**config.mk**
```make
export PLATFORM = ihp-sg13g2
export DESIGN_NAME = branch_history_unit
export DESIGN_NICKNAME = d
export VERILOG_FILES = /design/src/rtl/bhu_pkg.sv /design/src/rtl/bhu_ckpt_fifo.sv /design/src/rtl/branch_history_unit.sv
export SDC_FILE = /design/constraint.sdc
export NUM_CORES = 1
export LEC_CHECK = 0
export ABC_AREA = 1
export BUFFER_PORTS_ARGS = -buffer_cell sg13g2_buf_2
export CAP_MARGIN = 30
export CORE_MARGIN = 20
export CORE_UTILIZATION = 45
export CTS_BUF_LIST = sg13g2_buf_4 sg13g2_buf_8
export DETAILED_ROUTE_END_ITERATION = 10
export PLACE_DENSITY = 0.62
export SLEW_MARGIN = 20
export SYNTH_ARGS = -nofsm -noshare
export SYNTH_HDL_FRONTEND = slang
export SYNTH_SLANG_ARGS = --single-unit
```
**constraint.sdc**
```tcl
create_clock -name clk -period 1.6 [get_ports clk]
set_input_delay 0.16 -clock clk [delete_from_list [all_inputs] [get_ports clk]]
set_output_delay 0.16 -clock clk [all_outputs]
set_load 0.05 [all_outputs]
```
**src/rtl/bhu_pkg.sv**
```systemverilog
// Shared types and the history shift helper for the branch history unit.
package bhu_pkg;

  localparam int HIST_W = 8;
  localparam int MAX_HIST_W = 64;

  typedef struct packed {
    logic [HIST_W-1:0] hist;
    logic              pred;
  } bhu_entry_t;

  // New direction enters at bit w-1 and the history moves right; h must be zero above w.
  function automatic logic [MAX_HIST_W-1:0] shift_in(
    input logic [MAX_HIST_W-1:0] h,
    input int unsigned           w,
    input logic                  b
  );
    return (h >> 1) | (MAX_HIST_W'(b) << (w - 1));
  endfunction

endpackage

```
**src/rtl/bhu_ckpt_fifo.sv**
```systemverilog
// Checkpoint FIFO holding one {history, prediction} entry per in-flight branch.
module bhu_ckpt_fifo #(
  parameter int W     = 9,
  parameter int DEPTH = 4,
  parameter int CNT_W = $clog2(DEPTH + 1)
) (
  input  logic             clk,
  input  logic             rst_n,
  input  logic             push,
  input  logic [W-1:0]     push_data,
  input  logic             pop,
  input  logic             clear,
  output logic [W-1:0]     head,
  output logic [CNT_W-1:0] count
);

  localparam int PTR_W = $clog2(DEPTH);

  logic [W-1:0]     mem [DEPTH];
  logic [PTR_W-1:0] rd_ptr;
  logic [PTR_W-1:0] wr_ptr;

  // DEPTH is a power of two, so pointers wrap naturally.
  always_ff @(posedge clk or negedge rst_n) begin
    if (!rst_n) begin
      rd_ptr <= '0;
      wr_ptr <= '0;
      count  <= '0;
    end else if (clear) begin
      rd_ptr <= '0;
      wr_ptr <= '0;
      count  <= '0;
    end else begin
      if (push) wr_ptr <= wr_ptr + PTR_W'(1);
      if (pop)  rd_ptr <= rd_ptr + PTR_W'(1);
      count <= count + CNT_W'(push) - CNT_W'(pop);
    end
  end

  always_ff @(posedge clk) begin
    if (push && !clear) mem[wr_ptr] <= push_data;
  end

  assign head = mem[rd_ptr];

endmodule

```
**src/rtl/branch_history_unit.sv**
```systemverilog
// Speculative global branch history with per-branch checkpoints and one-cycle
// recovery on mispredict or flush.
module branch_history_unit
  import bhu_pkg::*;
#(
  parameter int HIST_W = 8,
  parameter int DEPTH  = 4,
  parameter int CNT_W  = $clog2(DEPTH + 1)
) (
  input  logic              clk,
  input  logic              rst_n,
  input  logic              pred_valid,
  input  logic              pred_taken,
  output logic              pred_ready,
  output logic [HIST_W-1:0] hist_spec,
  input  logic              res_valid,
  input  logic              res_taken,
  output logic              res_miss,
  output logic [HIST_W-1:0] res_hist,
  input  logic              flush,
  output logic [HIST_W-1:0] hist_commit,
  output logic [CNT_W-1:0]  count,
  output logic              err_underflow
);

  typedef struct packed {
    logic [HIST_W-1:0] hist;
    logic              pred;
  } entry_t;

  entry_t      head;
  entry_t      push_entry;
  logic [HIST_W:0] head_raw;
  logic        nonempty;
  logic        has_res;
  logic        push_ok;
  logic        pop;
  logic        clear;
  logic [HIST_W-1:0] resolved_hist;
  logic [HIST_W-1:0] pushed_hist;

  function automatic logic [HIST_W-1:0] shift(input logic [HIST_W-1:0] h, input logic b);
    return HIST_W'(shift_in(MAX_HIST_W'(h), HIST_W, b));
  endfunction

  assign head       = entry_t'(head_raw);
  assign nonempty   = (count != '0);
  assign has_res    = res_valid & nonempty;
  assign res_miss   = has_res & (res_taken != head.pred);
  assign res_hist   = nonempty ? head.hist : '0;
  assign pred_ready = (count < CNT_W'(DEPTH)) | (has_res & ~res_miss);

  // Mispredict and flush both squash the whole FIFO, including a same-cycle push.
  assign clear      = flush | res_miss;
  assign push_ok    = pred_valid & pred_ready & ~clear;
  assign pop        = has_res & ~clear;

  assign resolved_hist = shift(head.hist, res_taken);
  assign pushed_hist   = shift(hist_spec, pred_taken);
  assign push_entry    = '{hist: hist_spec, pred: pred_taken};

  bhu_ckpt_fifo #(
    .W     (HIST_W + 1),
    .DEPTH (DEPTH),
    .CNT_W (CNT_W)
  ) u_fifo (
    .clk       (clk),
    .rst_n     (rst_n),
    .push      (push_ok),
    .push_data (push_entry),
    .pop       (pop),
    .clear     (clear),
    .head      (head_raw),
    .count     (count)
  );

  // Flush restores to the post-resolve committed history; a miss to the corrected one.
  always_ff @(posedge clk or negedge rst_n) begin
    if (!rst_n) begin
      hist_spec     <= '0;
      hist_commit   <= '0;
      err_underflow <= 1'b0;
    end else begin
      if (has_res) hist_commit <= resolved_hist;
      if (res_valid && !nonempty) err_underflow <= 1'b1;
      if (flush)         hist_spec <= has_res ? resolved_hist : hist_commit;
      else if (res_miss) hist_spec <= resolved_hist;
      else if (push_ok)  hist_spec <= pushed_hist;
    end
  end

endmodule

```
# After elaboration in Yosys (flattened, before gate mapping)
# Memory sizes are Yosys's and may differ from the RTL's.
# Cells that the tools add are included.
word_totals:
  ff_bits: 24
  latch_bits: 0
  ramBits: 36
  mem_bits_ro: 0
  output_inout_bits: 30
  mem_count: 1
op_classes:
  n_addsub: 4
  mul: 0
  div_mod_pow: 0
  magnitude_cmp: 1
  n_eq_ne: 1
  shift: 0
  muxes: 12
  n_bitwise: 12
  n_reduce_logical: 8
mem_list:
  columns: ["name", "depth", "word_bits", "rd", "rd_ports_with_merged_regs", "write_ports", "line_no", "rtl"]
  rows:
  - ["u_fifo.mem", 4, 9, 1, 0, 1, "bhu_ckpt_fifo.sv:19", "logic [W-1:0] mem [DEPTH];"]
op_table:
  columns: ["operator", "count"]
  rows:
  - ["$mux W8", 5]
  - ["$or A7 B8 Y8", 2]
  - ["$mux W2", 4]
  - ["$and A1 B1 Y1", 6]
  - ["$reduce_bool A3 Y1", 2]
  - ["$add A2 B1 Y2 const B", 2]
  - ["$reduce_bool A2 Y1", 2]
  - ["$add A3 B1 Y3", 1]
  - ["$lt A3 B3 Y1 const B", 1]
  - ["$mux W3", 1]
  - ["$sub A3 B1 Y3", 1]
  - ["$logic_and A1 B1 Y1", 2]
  - ["$logic_not A1 Y1", 2]
  - ["$mux W1", 2]
  - ["$not A1 Y1", 2]
  - ["$or A1 B1 Y1", 2]
  - ["$ne A1 B1 Y1", 1]

# Logic depth before layout (Yosys ltp)
# Gate-level depths: netlist of run 1.
logic_depth:
  ltp_word: 11
  mapped_depth: 15
  depth_no_buf: 14

# Modules after synthesis
# Synthesis of run 1 repeated with hierarchy kept, for this count alone.
unflattened:
  cells_unflattened: 359
  hier_area_um2: 5473.7
by_module_without_submodules:
  columns: ["module", "instances", "cells_per_inst", "area_per_inst_um2", "seq_area_each_um2"]
  rows:
  - ["bhu_ckpt_fifo", 1, 218, 3606.7, 2106.5]
  - ["branch_history_unit", 1, 141, 1867.0, 832.8]

# Worst setup path after synthesis of run 1
# Ideal clock, no wire load.
synth_timing:
  path_type: "register to register"
  startpoint: "register u_fifo.count[0]"
  endpoint: "register hist_spec[4]"
  arrival_ns: 1.644
  setup_slack_ns: -0.168
  path_stages_with_launch: 10
  path_buffers: 2
  period_less_slack_ns: 1.768
  cell_sequence: "dfrbpq_1 -> nor3_2 -> nor2_1 -> buf_1 -> nand3_1 -> nand2_1 -> nand2_1 -> nand2_1 -> buf_1 -> mux2_1"
synth_via:
  elab_chain_cells: 9
  word_cells_on_any_way: 15
  classes_between: "order compare: 1; mux: 3; bitwise: 9; reduce/logical: 2"
synth_rtl:
  columns: ["element", "line_no", "rtl"]
  rows:
  - ["start: declaration", "bhu_ckpt_fifo.sv:14", "output logic [CNT_W-1:0] count"]
  - ["start signal: assignment", "bhu_ckpt_fifo.sv:36", "count <= count + CNT_W'(push) - CNT_W'(pop);"]
  - ["$reduce_bool A3 Y1", "branch_history_unit.sv:47", "assign nonempty = (count != '0);"]
  - ["$and A1 B1 Y1", "branch_history_unit.sv:48", "assign has_res = res_valid & nonempty;"]
  - ["$and A1 B1 Y1", "branch_history_unit.sv:49", "assign res_miss = has_res & (res_taken != head.pred);"]
  - ["$not A1 Y1", "branch_history_unit.sv:51", "assign pred_ready = (count < CNT_W'(DEPTH)) | (has_res & ~res_miss);"]
  - ["$and A1 B1 Y1", "branch_history_unit.sv:51", null]
  - ["$or A1 B1 Y1 (*)", "branch_history_unit.sv:51", null]
  - ["net pred_ready", "branch_history_unit.sv:14", "output logic pred_ready,"]
  - ["$and A1 B1 Y1 (*) (2 in series)", "branch_history_unit.sv:55", "assign push_ok = pred_valid & pred_ready & ~clear;"]
  - ["$reduce_bool A3 Y1 (no source line) (*)", null, null]
  - ["end signal: assignment", "branch_history_unit.sv:86", "if (flush) hist_spec <= has_res ? resolved_hist : hist_commit;"]
  - ["end signal: assignment", "branch_history_unit.sv:87", "else if (res_miss) hist_spec <= resolved_hist;"]
  - ["end signal: assignment", "branch_history_unit.sv:88", "else if (push_ok) hist_spec <= pushed_hist;"]
  - ["end: declaration", "branch_history_unit.sv:15", "output logic [HIST_W-1:0] hist_spec,"]
# Mark *: on every way through the listed nets, which the timed path passes. The rest lies on a longest branch.
# A chain may end at the register's enable or synchronous reset.

# Worst setup path after layout of run 1
layout_timing:
  startpoint: "register u_fifo.rd_ptr[0]"
  endpoint: "output port res_hist[2]"
layout_via:
  elab_chain_cells: 2
layout_rtl:
  columns: ["element", "line_no", "rtl"]
  rows:
  - ["start: declaration", "bhu_ckpt_fifo.sv:20", "logic [PTR_W-1:0] rd_ptr;"]
  - ["start signal: assignment", "bhu_ckpt_fifo.sv:35", "if (pop) rd_ptr <= rd_ptr + PTR_W'(1);"]
  - ["$mem_v2 Z4 W9", null, null]
  - ["$mux W8", "branch_history_unit.sv:50", "assign res_hist = nonempty ? head.hist : '0;"]
  - ["end: declaration", "branch_history_unit.sv:19", "output logic [HIST_W-1:0] res_hist,"]
# Every way passes these cells.

==> results of run 1 <==
-- path summary, 6_finish.rpt --
path / end / start / depth (start not counted) / slack, ps
min in group asynchronous: hist_spec[7] / rst_n / 1 / 70
worst max register to register: u_fifo.mem[3][6] / u_fifo.rd_ptr[0] / 14 / 100
worst min register to register: err_underflow / err_underflow / 1 / 280
worst max-delay path: res_hist[2] / u_fifo.rd_ptr[0] / 6 / 60
worst min-delay path: u_fifo.mem[2][0] / pred_taken / 3 / 20
max in group asynchronous: hist_spec[5] / rst_n / 2 / 1200
-- layout make-up --
| class | count | area [um2] |
|---|---|---|
| fill | 668 | 4840 |
| sequential | 60 | 2940 |
| multi-input combinational | 263 | 2280 |
| timing repair buffer | 79 | 673 |
| clock buffer | 17 | 392 |
| tie | 36 | 261 |
| inverter | 29 | 161 |
| clock inverter | 15 | 81.6 |
-- power by group through the flow --
stage	clock network, uW	registers (uW)	logic, uW
after CTS	1260	3080	1660
after global routing	1330	3130	1850
after global placement	0	3090	1620
after detailed placement	0	3090	1640
final	1250	3070	1680
after floorplan	0	3280	898
-- sequential cells by signal, indices dropped and copies added (netlist names) --
name and cells:
u_fifo.mem 36, hist_commit 8, hist_spec 8, u_fifo.count 3
u_fifo.rd_ptr 2, u_fifo.wr_ptr 2, err_underflow 1
-- stage by stage --
stage	setup WS, ps	cell area [um2]	utilization [%]	TNS (ps)
global route	-33.0	6790	58.4	-112
finish	62.5	6790	58.4	0
floorplan	32.4	5750	-	0
global placement	122	6230	53.6	0
detailed placement	92.5	6230	53.6	0
CTS	37.5	6720	57.7	0
-- synthesized netlist by cell type (2+ instances only) --
library cell | instances | share of area [%]
dfrbpq_1 | 60 | 54
and2_1 | 6 | 0.99
nand2b_1 | 2 | 0.33
nor2_1 | 21 | 2.8
inv_1 | 27 | 2.7
nand2_2 | 7 | 1.4
a21oi_1 | 22 | 3.6
buf_1 | 9 | 1.2
nand4_1 | 2 | 0.40
nor2_2 | 6 | 1.2
o21ai_1 | 34 | 5.6
nand2_1 | 121 | 16
nor3_1 | 2 | 0.33
mux2_1 | 10 | 3.3
inv_2 | 2 | 0.26
nand3_1 | 25 | 4.1
-- routing by layer --
metal / vias up / global-route usage (%) / part of all wire [%]
Metal4: 0 / 0.0828 / 2.9
Metal3: 57 / 12.1 / 44
Metal2: 1212 / 18.9 / 53
Metal1: 1454 / - / -
Metal5: - / 0 / 0
-- kinds of logic after synthesis --
family	share of synthesized area [%]
mux	3.31
xor+xnor	0.265
simple gates	28.0
buf+inv	5.00
other cells	0.132
flops	53.6
compound gates	9.69
-- critical path, delay by kind of cell, from the launching register on --
kind,cells,cell delay [ps]
compound gates,2,260
flops,1,220
buf+inv,3,430
simple gates,1,120
-- timing repair --
action,in CTS,in global routing
resized for setup,2,11
setup buffers,1,7
endpoints found under the setup margin,4,37
pin swaps,1,5
gates cloned,0,0
==> impl_metrics.sql, run 1 <==
INSERT INTO impl_metrics (metric_group, metric, value, unit) VALUES
('routing', 'metal3_wirelength', '5240', 'um'),
('sta', 'drv_fanout', '1', ''),
('setup_path', 'critical_path.max_stage_delay', '220', 'ps'),
('placement', 'gp_routability_congestion', '0.483', ''),
('setup_path', 'worstPathCellList', 'buf_2 -> buf_2 -> o21ai_1 -> o21ai_1 -> and2_1 -> buf_2', ''),
('floorplan', 'nWellTaps', '0', ''),
('routing', 'post_detailed_route_count_of_antenna_violating_nets', '0', ''),
('power_and_ir_drop', 'ir_worst_vdd', '12.5', 'mV'),
('placement', 'place_hpwl', '9060', 'um'),
('setup_path', 'timing.critical_path.arrival', '1380', 'ps'),
('setup_path', 'critical-path-top-cell-by-count', 'buf_2', ''),
('sta', 'worst_hold_margin', '23.0', 'ps'),
('sta', 'unrepaired_setup_endpoints_after_global_routing', 'true', ''),
('setup_path', 'worst_ep_required_time', '1440', 'ps'),
('setup_path', 'setup.worst_path.start_class', 'flop', ''),
('final_layout', 'stdcell_count', '499', ''),
('clock_tree', 'clock_tree_from_tritoncts', 'done', ''),
('placement', 'placement.io_buffers', '36', ''),
('routing', 'detail_route.wirelength.metal2', '6350', 'um'),
('grt', 'grt_start_max_net_pins', '17', ''),
('yosys', 'synth_ff_type', 'dfrbpq_1', ''),
('sta', 'max_slew.worst_pin.slew', '259', 'ps'),
('sta', 'setup_viol', '0', ''),
('floorplan', 'core.rowCount', '28', ''),
('clock_tree', 'cts_inserted_buffers', '17', ''),
('routing', 'drc', '0', ''),
('power_and_ir_drop', 'leakagePower', '0.336', 'uW'),
('floorplan', 'design.die.area', '22600', 'um2'),
('flow_run', 'drv.max_cap_violation_count', '0', ''),
('routing', 'viasPerCell', '5.46', ''),
('setup_path', 'worst_setup_path_end_kind', 'output pin', ''),
('power_and_ir_drop', 'power.net_switching', '1870', 'uW'),
('grt', 'gr-usage-all-layers', '7.57', '%'),
('routing', 'detail_route.wirelength', '11900', 'um'),
('routing', 'routed-via-count', '2723', ''),
('final_layout', 'area_growth', '23.8', '%'),
('grt', 'globalRoute.totalOverflow', '0', ''),
('power_and_ir_drop', 'internal_power', '4130', 'uW'),
('final_layout', 'final_common_cell', 'nand2_1', ''),
('status', 'status', 'finished with violations', ''),
('clock_tree', 'ctsHtreeMaxLevel', '4', ''),
('floorplan', 'initial_core_util', '47.1', '%'),
('routing', 'detail_route.first_pass.iterations', '4', ''),
('setup_path', 'path_class', 'flop to output pin', ''),
('power_and_ir_drop', 'sw_frac_of_total', '31.2', '%'),
('setup_path', 'cpMaxStageDelayCell', 'dfrbpq_1', ''),
('yosys', 'yosysWarningCount', '1', ''),
('clock_tree', 'ctsLongestPathBuffers', '2', ''),
('sta', 'drv_slew', '0', ''),
('routing', 'drt-initial-drc-count', '161', ''),
('final_layout', 'insertedDiodeCount', '0', ''),
('clock_tree', 'clock_tree.root_cell', 'buf_4', ''),
('grt', 'grt_pass1_wl', '18400', 'um'),
('yosys', 'synth.ff_latch_count', '60', ''),
('power_and_ir_drop', 'power', '6000', 'uW'),
('status', 'violated_checks', 'fanout limit', ''),
('placement', 'placed_cells', '459', ''),
('sta', 'timing.fmax', '650', 'MHz'),
('power_and_ir_drop', 'power.sequential.fraction', '51.1', '%'),
('sta', 'skew', '4.08', 'ps'),
('floorplan', 'die_y_extent', '150', 'um'),
('power_and_ir_drop', 'power_density', '884', 'nW/um2'),
('grt', 'number_of_global_route_vias_before_repair', '2795', ''),
('grt', 'grt_antenna_before_repair', '0', ''),
('sta', 'report.final.hold_viol_count', '0', ''),
('final_layout', 'nNetsFinal', '493', ''),
('yosys', 'synthesis.area_per_instance', '15.0', 'um2'),
('clock_tree', 'path_clk_slew', '30', 'ps'),
('power_and_ir_drop', 'p_clk_share', '20.9', '%'),
('hold_path', 'holdCritPathClass', 'primary input to flop', ''),
('floorplan', 'io-pin-count', '37', '');
No activity file was read; power rests on OpenSTA's default activity.
==> run 2: changes to the inputs <==
--- a/config.mk
+++ b/config.mk
@@ -6,7 +6,7 @@
 export NUM_CORES = 1
 export LEC_CHECK = 0
 export ABC_AREA = 1
-export BUFFER_PORTS_ARGS = -buffer_cell sg13g2_buf_2
+export BUFFER_PORTS_ARGS = -buffer_cell sg13g2_buf_4
 export CAP_MARGIN = 30
 export CORE_MARGIN = 20
 export CORE_UTILIZATION = 45
==> impl_metrics.sql, run 2 (synthesis results as in run 1) <==
INSERT INTO impl_metrics (metric_group, metric, value, unit) VALUES
('status', 'status', 'finished with violations', ''),
('status', 'violated_checks', 'fanout limit', ''),
('clock_tree', 'postCtsHoldBufs', '0', ''),
('grt', 'grt_antenna_before_repair', '0', ''),
('sta', 'final.setup.tns', '0', 'ps'),
('power_and_ir_drop', 'power_density', '867', 'nW/um2'),
('placement', 'dpl_worst_slack', '53.5', 'ps'),
('setup_path', 'reg2reg_to', 'u_fifo.mem[3][8]', ''),
('clock_tree', 'ctsHtreeMaxLevel', '4', ''),
('clock_tree', 'clock_tree.root_cell', 'buf_4', ''),
('floorplan', 'io-pin-count', '37', ''),
('sta', 'drv_slew', '0', ''),
('floorplan', 'core.rowCount', '28', ''),
('final_layout', 'final_cell_mix', '116 x nand2_1, 56 x dfrbpq_1, 45 x buf_1, 43 x buf_4, 42 x inv_1', ''),
('placement', 'gp_routability_congestion', '0.490', ''),
('clock_tree', 'cts_inserted_buffers', '17', ''),
('final_layout', 'final_common_cell', 'nand2_1', ''),
('setup_path', 'timing.rr.start', 'u_fifo.rd_ptr[0]', ''),
('floorplan', 'initial_core_util', '47.1', '%'),
('sta', 'skew', '5.74', 'ps'),
('routing', 'drt-initial-drc-count', '167', ''),
('floorplan', 'design.die.area', '22600', 'um2'),
('sta', 'layout_worst_path_cycle_share', '96.3', '%'),
('routing', 'detail_route.wirelength.metal2', '6370', 'um'),
('clock_tree', 'worstSkewPairLatency', '340', 'ps'),
('setup_path', 'timing.critical_path.arrival', '1380', 'ps'),
('power_and_ir_drop', 'power.net_switching', '1950', 'uW'),
('routing', 'viasPerCell', '5.39', ''),
('sta', 'setup_viol', '0', ''),
('final_layout', 'fin_area', '7270', 'um2'),
('routing', 'metal3_wirelength', '5440', 'um'),
('grt', 'grt_pass1_wl', '17700', 'um'),
('setup_path', 'worst_ep_required_time', '1440', 'ps'),
('setup_path', 'path_class', 'flop to output pin', ''),
('floorplan', 'die_w', '150', 'um'),
('grt', 'globalRoute.totalOverflow', '0', ''),
('hold_path', 'holdCritPathClass', 'primary input to flop', ''),
('power_and_ir_drop', 'p_clk_share', '20.0', '%'),
('setup_path', 'setup.worst_path.start_class', 'flop', ''),
('grt', 'grt_start_max_net_pins', '17', ''),
('routing', 'routed-via-count', '2813', ''),
('routing', 'wire_length_on_metal4', '355', 'um'),
('routing', 'wl_per_cell', '23.3', 'um'),
('hold_path', 'hold_path.startpoint', 'pred_taken', ''),
('routing', 'highest-signal-layer', 'Metal4', ''),
('final_layout', 'stdcell_count', '522', ''),
('power_and_ir_drop', 'ir_worst_vdd', '12.0', 'mV'),
('placement', 'placed_cells', '459', ''),
('final_layout', 'final_layout_size_suffix_gt1_share', '19.3', '%'),
('sta', 'relSlewSlack', '90.0', '%'),
('sta', 'layout_min_cycle_time', '1540', 'ps'),
('final_layout', 'insertedDiodeCount', '0', ''),
('final_layout', 'nNetsFinal', '516', ''),
('placement', 'placedInstanceArea', '6430', 'um2'),
('power_and_ir_drop', 'leakagePower', '0.314', 'uW'),
('setup_path', 'worstPathMaxFanout', '7', ''),
('hold_path', 'hold_path_depth', '3', ''),
('clock_tree', 'clock_tree_from_tritoncts', 'done', ''),
('sta', 'post-route-worst-setup-slack', '58.9', 'ps'),
('routing', 'drc', '0', ''),
('placement', 'place_hpwl', '9000', 'um'),
('power_and_ir_drop', 'internal_power', '4360', 'uW'),
('floorplan', 'nWellTaps', '0', ''),
('floorplan', 'die_y_extent', '150', 'um'),
('setup_path', 'ff2ff_setup_slack', '80', 'ps'),
('setup_path', 'worst_setup_path_end_kind', 'output pin', ''),
('grt', 'number_of_global_route_vias_before_repair', '2763', ''),
('final_layout', 'area_growth', '32.5', '%'),
('final_layout', 'largest-register', 'u_fifo.mem', ''),
('routing', 'post_detailed_route_count_of_antenna_violating_nets', '0', ''),
('flow_run', 'drv.max_cap_violation_count', '0', ''),
('final_layout', 'largest_reg_flops', '36', ''),
('setup_path', 'reg2reg_depth', '13', ''),
('power_and_ir_drop', 'power.combinational.fraction', '31.1', '%'),
('placement', 'placement.io_buffers', '36', ''),
('final_layout', 'layout_top_registers', 'u_fifo.mem: 36 flops, hist_commit: 8 flops, hist_spec: 8 flops', ''),
('routing', 'detail_route.first_pass.iterations', '4', ''),
('clock_tree', 'ctsLongestPathBuffers', '2', ''),
('clock_tree', 'cts.sinks', '60', ''),
('power_and_ir_drop', 'power', '6300', 'uW'),
('power_and_ir_drop', 'power.sequential.fraction', '48.9', '%'),
('sta', 'max_slew.worst_pin.slew', '250', 'ps'),
('routing', 'detail_route.wirelength', '12200', 'um'),
('sta', 'report.final.hold_viol_count', '0', ''),
('grt', 'gr-usage-all-layers', '7.37', '%'),
('sta', 'timing.fmax', '649', 'MHz'),
('power_and_ir_drop', 'sw_frac_of_total', '30.9', '%'),
('hold_path', 'hold_path_end', 'u_fifo.mem[2][0]', ''),
('sta', 'unrepaired_setup_endpoints_after_global_routing', 'true', ''),
('clock_tree', 'path_clk_slew', '30', 'ps'),
('floorplan', 'core_area', '11600', 'um2'),
('sta', 'drv_fanout', '1', '');
[run 2: through the flow]
stage	hold WS [ps]	util, %
after CTS	1.90	59.7
after global placement	277	55.3
after global routing	1.81	62.5
after floorplan	257	-
final	10.1	62.5
after detailed placement	278	55.3
[run 2: power groups by stage]
stage	Combinational (uW)	Sequential, uW	Clock (uW)
floorplan	898	3280	0
global placement	1740	3100	0
detailed placement	1760	3100	0
CTS	1810	3080	1270
global route	2150	3130	1340
finish	1960	3080	1260
[run 2: critical path, cell delays in order (launching register included)]
cell,delay (ps)
dfrbpq_1,210
buf_2,120
buf_4,130
buf_4,120
o21ai_1,50
o21ai_1,170
and2_1,130
buf_4,120
[run 2: worst max-delay path by stage]
stage / to / startpoint / slack, ps / depth (start not counted)
3_5_place_dp: u_fifo.count[1] / u_fifo.count[2] / 50 / 9
5_1_grt: u_fifo.mem[3][3] / u_fifo.rd_ptr[0] / -40 / 14
6_report: res_hist[7] / u_fifo.rd_ptr[1] / 60 / 7
2_1_floorplan: hist_spec[4] / u_fifo.count[0] / 30 / 9
3_3_place_gp: u_fifo.count[2] / u_fifo.count[2] / 70 / 9
4_1_cts: res_miss / u_fifo.rd_ptr[0] / 3 / 9
[run 2: final cells by class]
cell class                 instances  area (um2)
inverter                          29         165
timing repair buffer             102        1130
clock buffer                      17         392
sequential                        60        2950
fill                             631        4370
tie                               36         261
multi-input combinational        263        2290
clock inverter                    15        81.6
[run 2: timing repair]
item | in CTS | in global routing
setup buffers | 3 | 28
gates resized for setup | 8 | 29
setup endpoints to repair | 7 | 43
pin swaps | 3 | 13
[run 2: routing by layer]
layer,global-route usage (%),vias up
Metal5,0,-
Metal4,0,0
Metal3,12.1,57
Metal2,18.0,1263
Metal1,-,1493
==> run 3: changes to the inputs <==
--- a/config.mk
+++ b/config.mk
@@ -5,9 +5,8 @@
 export SDC_FILE = /design/constraint.sdc
 export NUM_CORES = 1
 export LEC_CHECK = 0
-export ABC_AREA = 1
 export BUFFER_PORTS_ARGS = -buffer_cell sg13g2_buf_4
-export CAP_MARGIN = 30
+export CAP_MARGIN = 20
 export CORE_MARGIN = 20
 export CORE_UTILIZATION = 45
 export CTS_BUF_LIST = sg13g2_buf_4 sg13g2_buf_8
==> impl_metrics.sql, run 3 <==
INSERT INTO impl_metrics (metric_group, metric, value, unit) VALUES
('yosys', 'yosysMostFrequentCell', 'dfrbpq_1', ''),
('power_and_ir_drop', 'power.combinational.fraction', '25.6', '%'),
('yosys', 'post-synth-top-area-fraction', '55.4', '%'),
('power_and_ir_drop', 'ir_worst_vdd', '12.1', 'mV'),
('power_and_ir_drop', 'leakagePower', '0.345', 'uW'),
('floorplan', 'initial_core_util', '46.4', '%'),
('yosys', 'synthesis.instances', '232', ''),
('clock_tree', 'clock_tree.root_cell', 'buf_4', ''),
('placement', 'placedInstanceArea', '6120', 'um2'),
('yosys', 'synthesis.area_per_instance', '22.9', 'um2'),
('sta', 'skew', '4.74', 'ps'),
('grt', 'grt_antenna_before_repair', '0', ''),
('yosys', 'synth.ff_latch_count', '60', ''),
('setup_path', 'worstPathMaxFanout', '8', ''),
('clock_tree', 'ctsLongestPathBuffers', '2', ''),
('sta', 'timing.fmax', '660', 'MHz'),
('sta', 'setup_viol', '0', ''),
('power_and_ir_drop', 'power.net_switching', '1450', 'uW'),
('grt', 'gr-usage-all-layers', '6.40', '%'),
('routing', 'drt-initial-drc-count', '70', ''),
('final_layout', 'finalCoreUtilization', '57.7', '%'),
('clock_tree', 'cts_inserted_buffers', '17', ''),
('sta', 'report.final.hold_viol_count', '0', ''),
('clock_tree', 'cts.sinks', '60', ''),
('floorplan', 'die_w', '149', 'um'),
('power_and_ir_drop', 'power.sequential.fraction', '53.6', '%'),
('floorplan', 'core_area', '11400', 'um2'),
('placement', 'gp_routability_congestion', '0.491', ''),
('setup_path', 'path_class', 'flop to output pin', ''),
('setup_path', 'worst_ep_required_time', '1440', 'ps'),
('sta', 'layout_min_cycle_time', '1520', 'ps'),
('final_layout', 'fin_area', '6600', 'um2'),
('sta', 'layout_worst_path_cycle_share', '94.7', '%'),
('yosys', 'netlist_top_cells_count', '60 x dfrbpq_1, 50 x mux2_1, 16 x nor2_1', ''),
('placement', 'placed_cells', '318', ''),
('final_layout', 'largest_reg_flops', '36', ''),
('final_layout', 'stdcell_count', '342', ''),
('final_layout', 'largest-register', 'u_fifo.mem', ''),
('flow_run', 'drv.max_cap_violation_count', '0', ''),
('floorplan', 'nWellTaps', '0', ''),
('setup_path', 'worst_setup_path_end_kind', 'output pin', ''),
('clock_tree', 'path_clk_slew', '30', 'ps'),
('final_layout', 'final_cell_mix', '60 x dfrbpq_1, 50 x mux2_1, 41 x buf_4, 36 x tiehi, 22 x buf_1', ''),
('grt', 'grt_pass1_wl', '15200', 'um'),
('final_layout', 'final_common_cell', 'dfrbpq_1', ''),
('floorplan', 'die_y_extent', '149', 'um'),
('sta', 'relSlewSlack', '90.4', '%'),
('power_and_ir_drop', 'p_clk_share', '20.7', '%'),
('grt', 'grt_start_max_net_pins', '17', ''),
('power_and_ir_drop', 'power_density', '868', 'nW/um2'),
('routing', 'detail_route.wirelength', '9800', 'um'),
('hold_path', 'holdCritPathClass', 'primary input to flop', ''),
('routing', 'post_detailed_route_count_of_antenna_violating_nets', '0', ''),
('yosys', 'yosysWarningCount', '1', ''),
('yosys', 'synth_ff_type', 'dfrbpq_1', ''),
('yosys', 'post_synth_xor_area_fraction', '1.09', '%'),
('final_layout', 'nNetsFinal', '347', ''),
('final_layout', 'layout_top_registers', 'u_fifo.mem: 36 flops, hist_commit: 8 flops, hist_spec: 8 flops', ''),
('sta', 'max_slew.worst_pin.slew', '240', 'ps'),
('power_and_ir_drop', 'sw_frac_of_total', '25.2', '%'),
('grt', 'number_of_global_route_vias_before_repair', '2304', ''),
('setup_path', 'setup.worst_path.start_class', 'flop', ''),
('yosys', 'yosysSeqAreaShare', '55.4', '%'),
('sta', 'drv_slew', '0', ''),
('floorplan', 'core.rowCount', '28', ''),
('yosys', 'netlist_top_cells_area', 'dfrbpq_1 55%, mux2_1 17%, mux4_1 5.7%', ''),
('setup_path', 'timing.critical_path.arrival', '1360', 'ps'),
('placement', 'place_hpwl', '7250', 'um'),
('final_layout', 'area_growth', '24.4', '%'),
('placement', 'placement.io_buffers', '36', ''),
('routing', 'viasPerCell', '5.92', ''),
('status', 'violated_checks', 'fanout limit', ''),
('yosys', 'synth.distinct_cells', '29', ''),
('yosys', 'post_synth_and_or_nand_nor_area_fraction', '10.1', '%'),
('yosys', 'yosys.area.top_type', 'dfrbpq_1', ''),
('routing', 'wl_per_cell', '28.7', 'um'),
('sta', 'unrepaired_setup_endpoints_after_global_routing', 'true', ''),
('routing', 'drc', '0', ''),
('sta', 'worst_hold_margin', '34.4', 'ps'),
('floorplan', 'io-pin-count', '37', ''),
('clock_tree', 'worstSkewPairLatency', '330', 'ps'),
('status', 'status', 'finished with violations', ''),
('power_and_ir_drop', 'internal_power', '4280', 'uW'),
('floorplan', 'design.die.area', '22100', 'um2'),
('yosys', 'synth_compound_gate_area_share', '6.15', '%'),
('routing', 'detail_route.first_pass.iterations', '4', ''),
('yosys', 'combinational_family_with_the_most_area_after_synthesis', 'multiplexers', ''),
('final_layout', 'final_layout_size_suffix_gt1_share', '20.2', '%'),
('final_layout', 'insertedDiodeCount', '0', ''),
('routing', 'routed-via-count', '2024', ''),
('clock_tree', 'ctsHtreeMaxLevel', '4', ''),
('grt', 'globalRoute.totalOverflow', '0', ''),
('clock_tree', 'clock_tree_from_tritoncts', 'done', ''),
('yosys', 'syn-cell-area', '5310', 'um2'),
('sta', 'drv_fanout', '1', ''),
('yosys', 'yosys-mux-area-fraction', '22.8', '%');
-- run 3: cell count changes after synthesis, sizes merged, moves of 11 or more --
cell / previous run / this run
a21oi: 22 / 11
inv: 29 / 7
mux2: 10 / 50
nand2: 128 / 6
nand3: 25 / 2
nor2: 27 / 16
o21ai: 34 / 4
-- run 3: power groups by stage --
stage	Combinational, uW	Clock, uW	Sequential, uW
after global placement	1450	0	3100
after CTS	1480	1210	3080
after floorplan	738	0	3290
after detailed placement	1470	0	3100
after global routing	1580	1270	3120
final	1470	1190	3070
-- run 3: kinds of logic (layout without fill, tap and decap cells) --
logic type             count (synthesis)  in the layout
flip-flops                            60             60
other                                  1             36
buffers and inverters                 22             97
AND/OR/NAND/NOR                       58             58
XOR/XNOR                               4              4
multiplexers                          58             58
AO/OA/AOI/OAI                         29             29
-- run 3: metrics by stage --
step / worst slack [ps] / TNS, ps / power, uW
finish: 84.7 / 0 / 5730
CTS: 11.1 / 0 / 5770
global placement: 136 / 0 / 4550
global route: -4.81 / -4.81 / 5970
detailed placement: 96.2 / 0 / 4570
floorplan: 57.3 / 0 / 4030
-- run 3: area by class of cell --
class / count / area (um2)
fill: 600 / 4830
clock inverter: 4 / 21.8
clock buffer: 17 / 392
multi-input combinational: 149 / 2140
tie: 36 / 261
sequential: 60 / 2940
inverter: 7 / 38.1
timing repair buffer: 69 / 811
-- run 3: critical path, stage by stage, from the launching register on --
cell      delay, ps
dfrbpq_1        210
mux2_1          190
mux2_1          190
and3_1          150
buf_2           140
buf_4           160
-- run 3: layer usage --
metal	vias to the layer above	GRT usage (%)	routed length [um]
Metal1	1075	-	-
Metal2	926	15.9	5240
Metal3	23	10.4	4460
Metal4	0	0	102
Metal5	-	0	0
-- run 3: worst paths after layout --
check | start | cells after the start | slack, ps | endpoint
worst min-delay path | res_valid | 2 | 30 | err_underflow
worst min register to register | err_underflow | 1 | 300 | err_underflow
worst max-delay path | u_fifo.rd_ptr[1] | 5 | 80 | res_miss
max in group asynchronous | rst_n | 2 | 1240 | hist_spec[0]
min in group asynchronous | rst_n | 1 | 50 | u_fifo.wr_ptr[1]
worst max register to register | u_fifo.rd_ptr[1] | 7 | 90 | u_fifo.mem[0][1]
-- run 3: repair_timing --
action                                  in CTS  in global routing
gates resized for setup                      1                  9
pin swaps                                    0                  1
endpoints found under the setup margin       3                 20
endpoints found under the hold margin        1                  0
setup buffers                                0                  2
hold buffers                                 1                  0
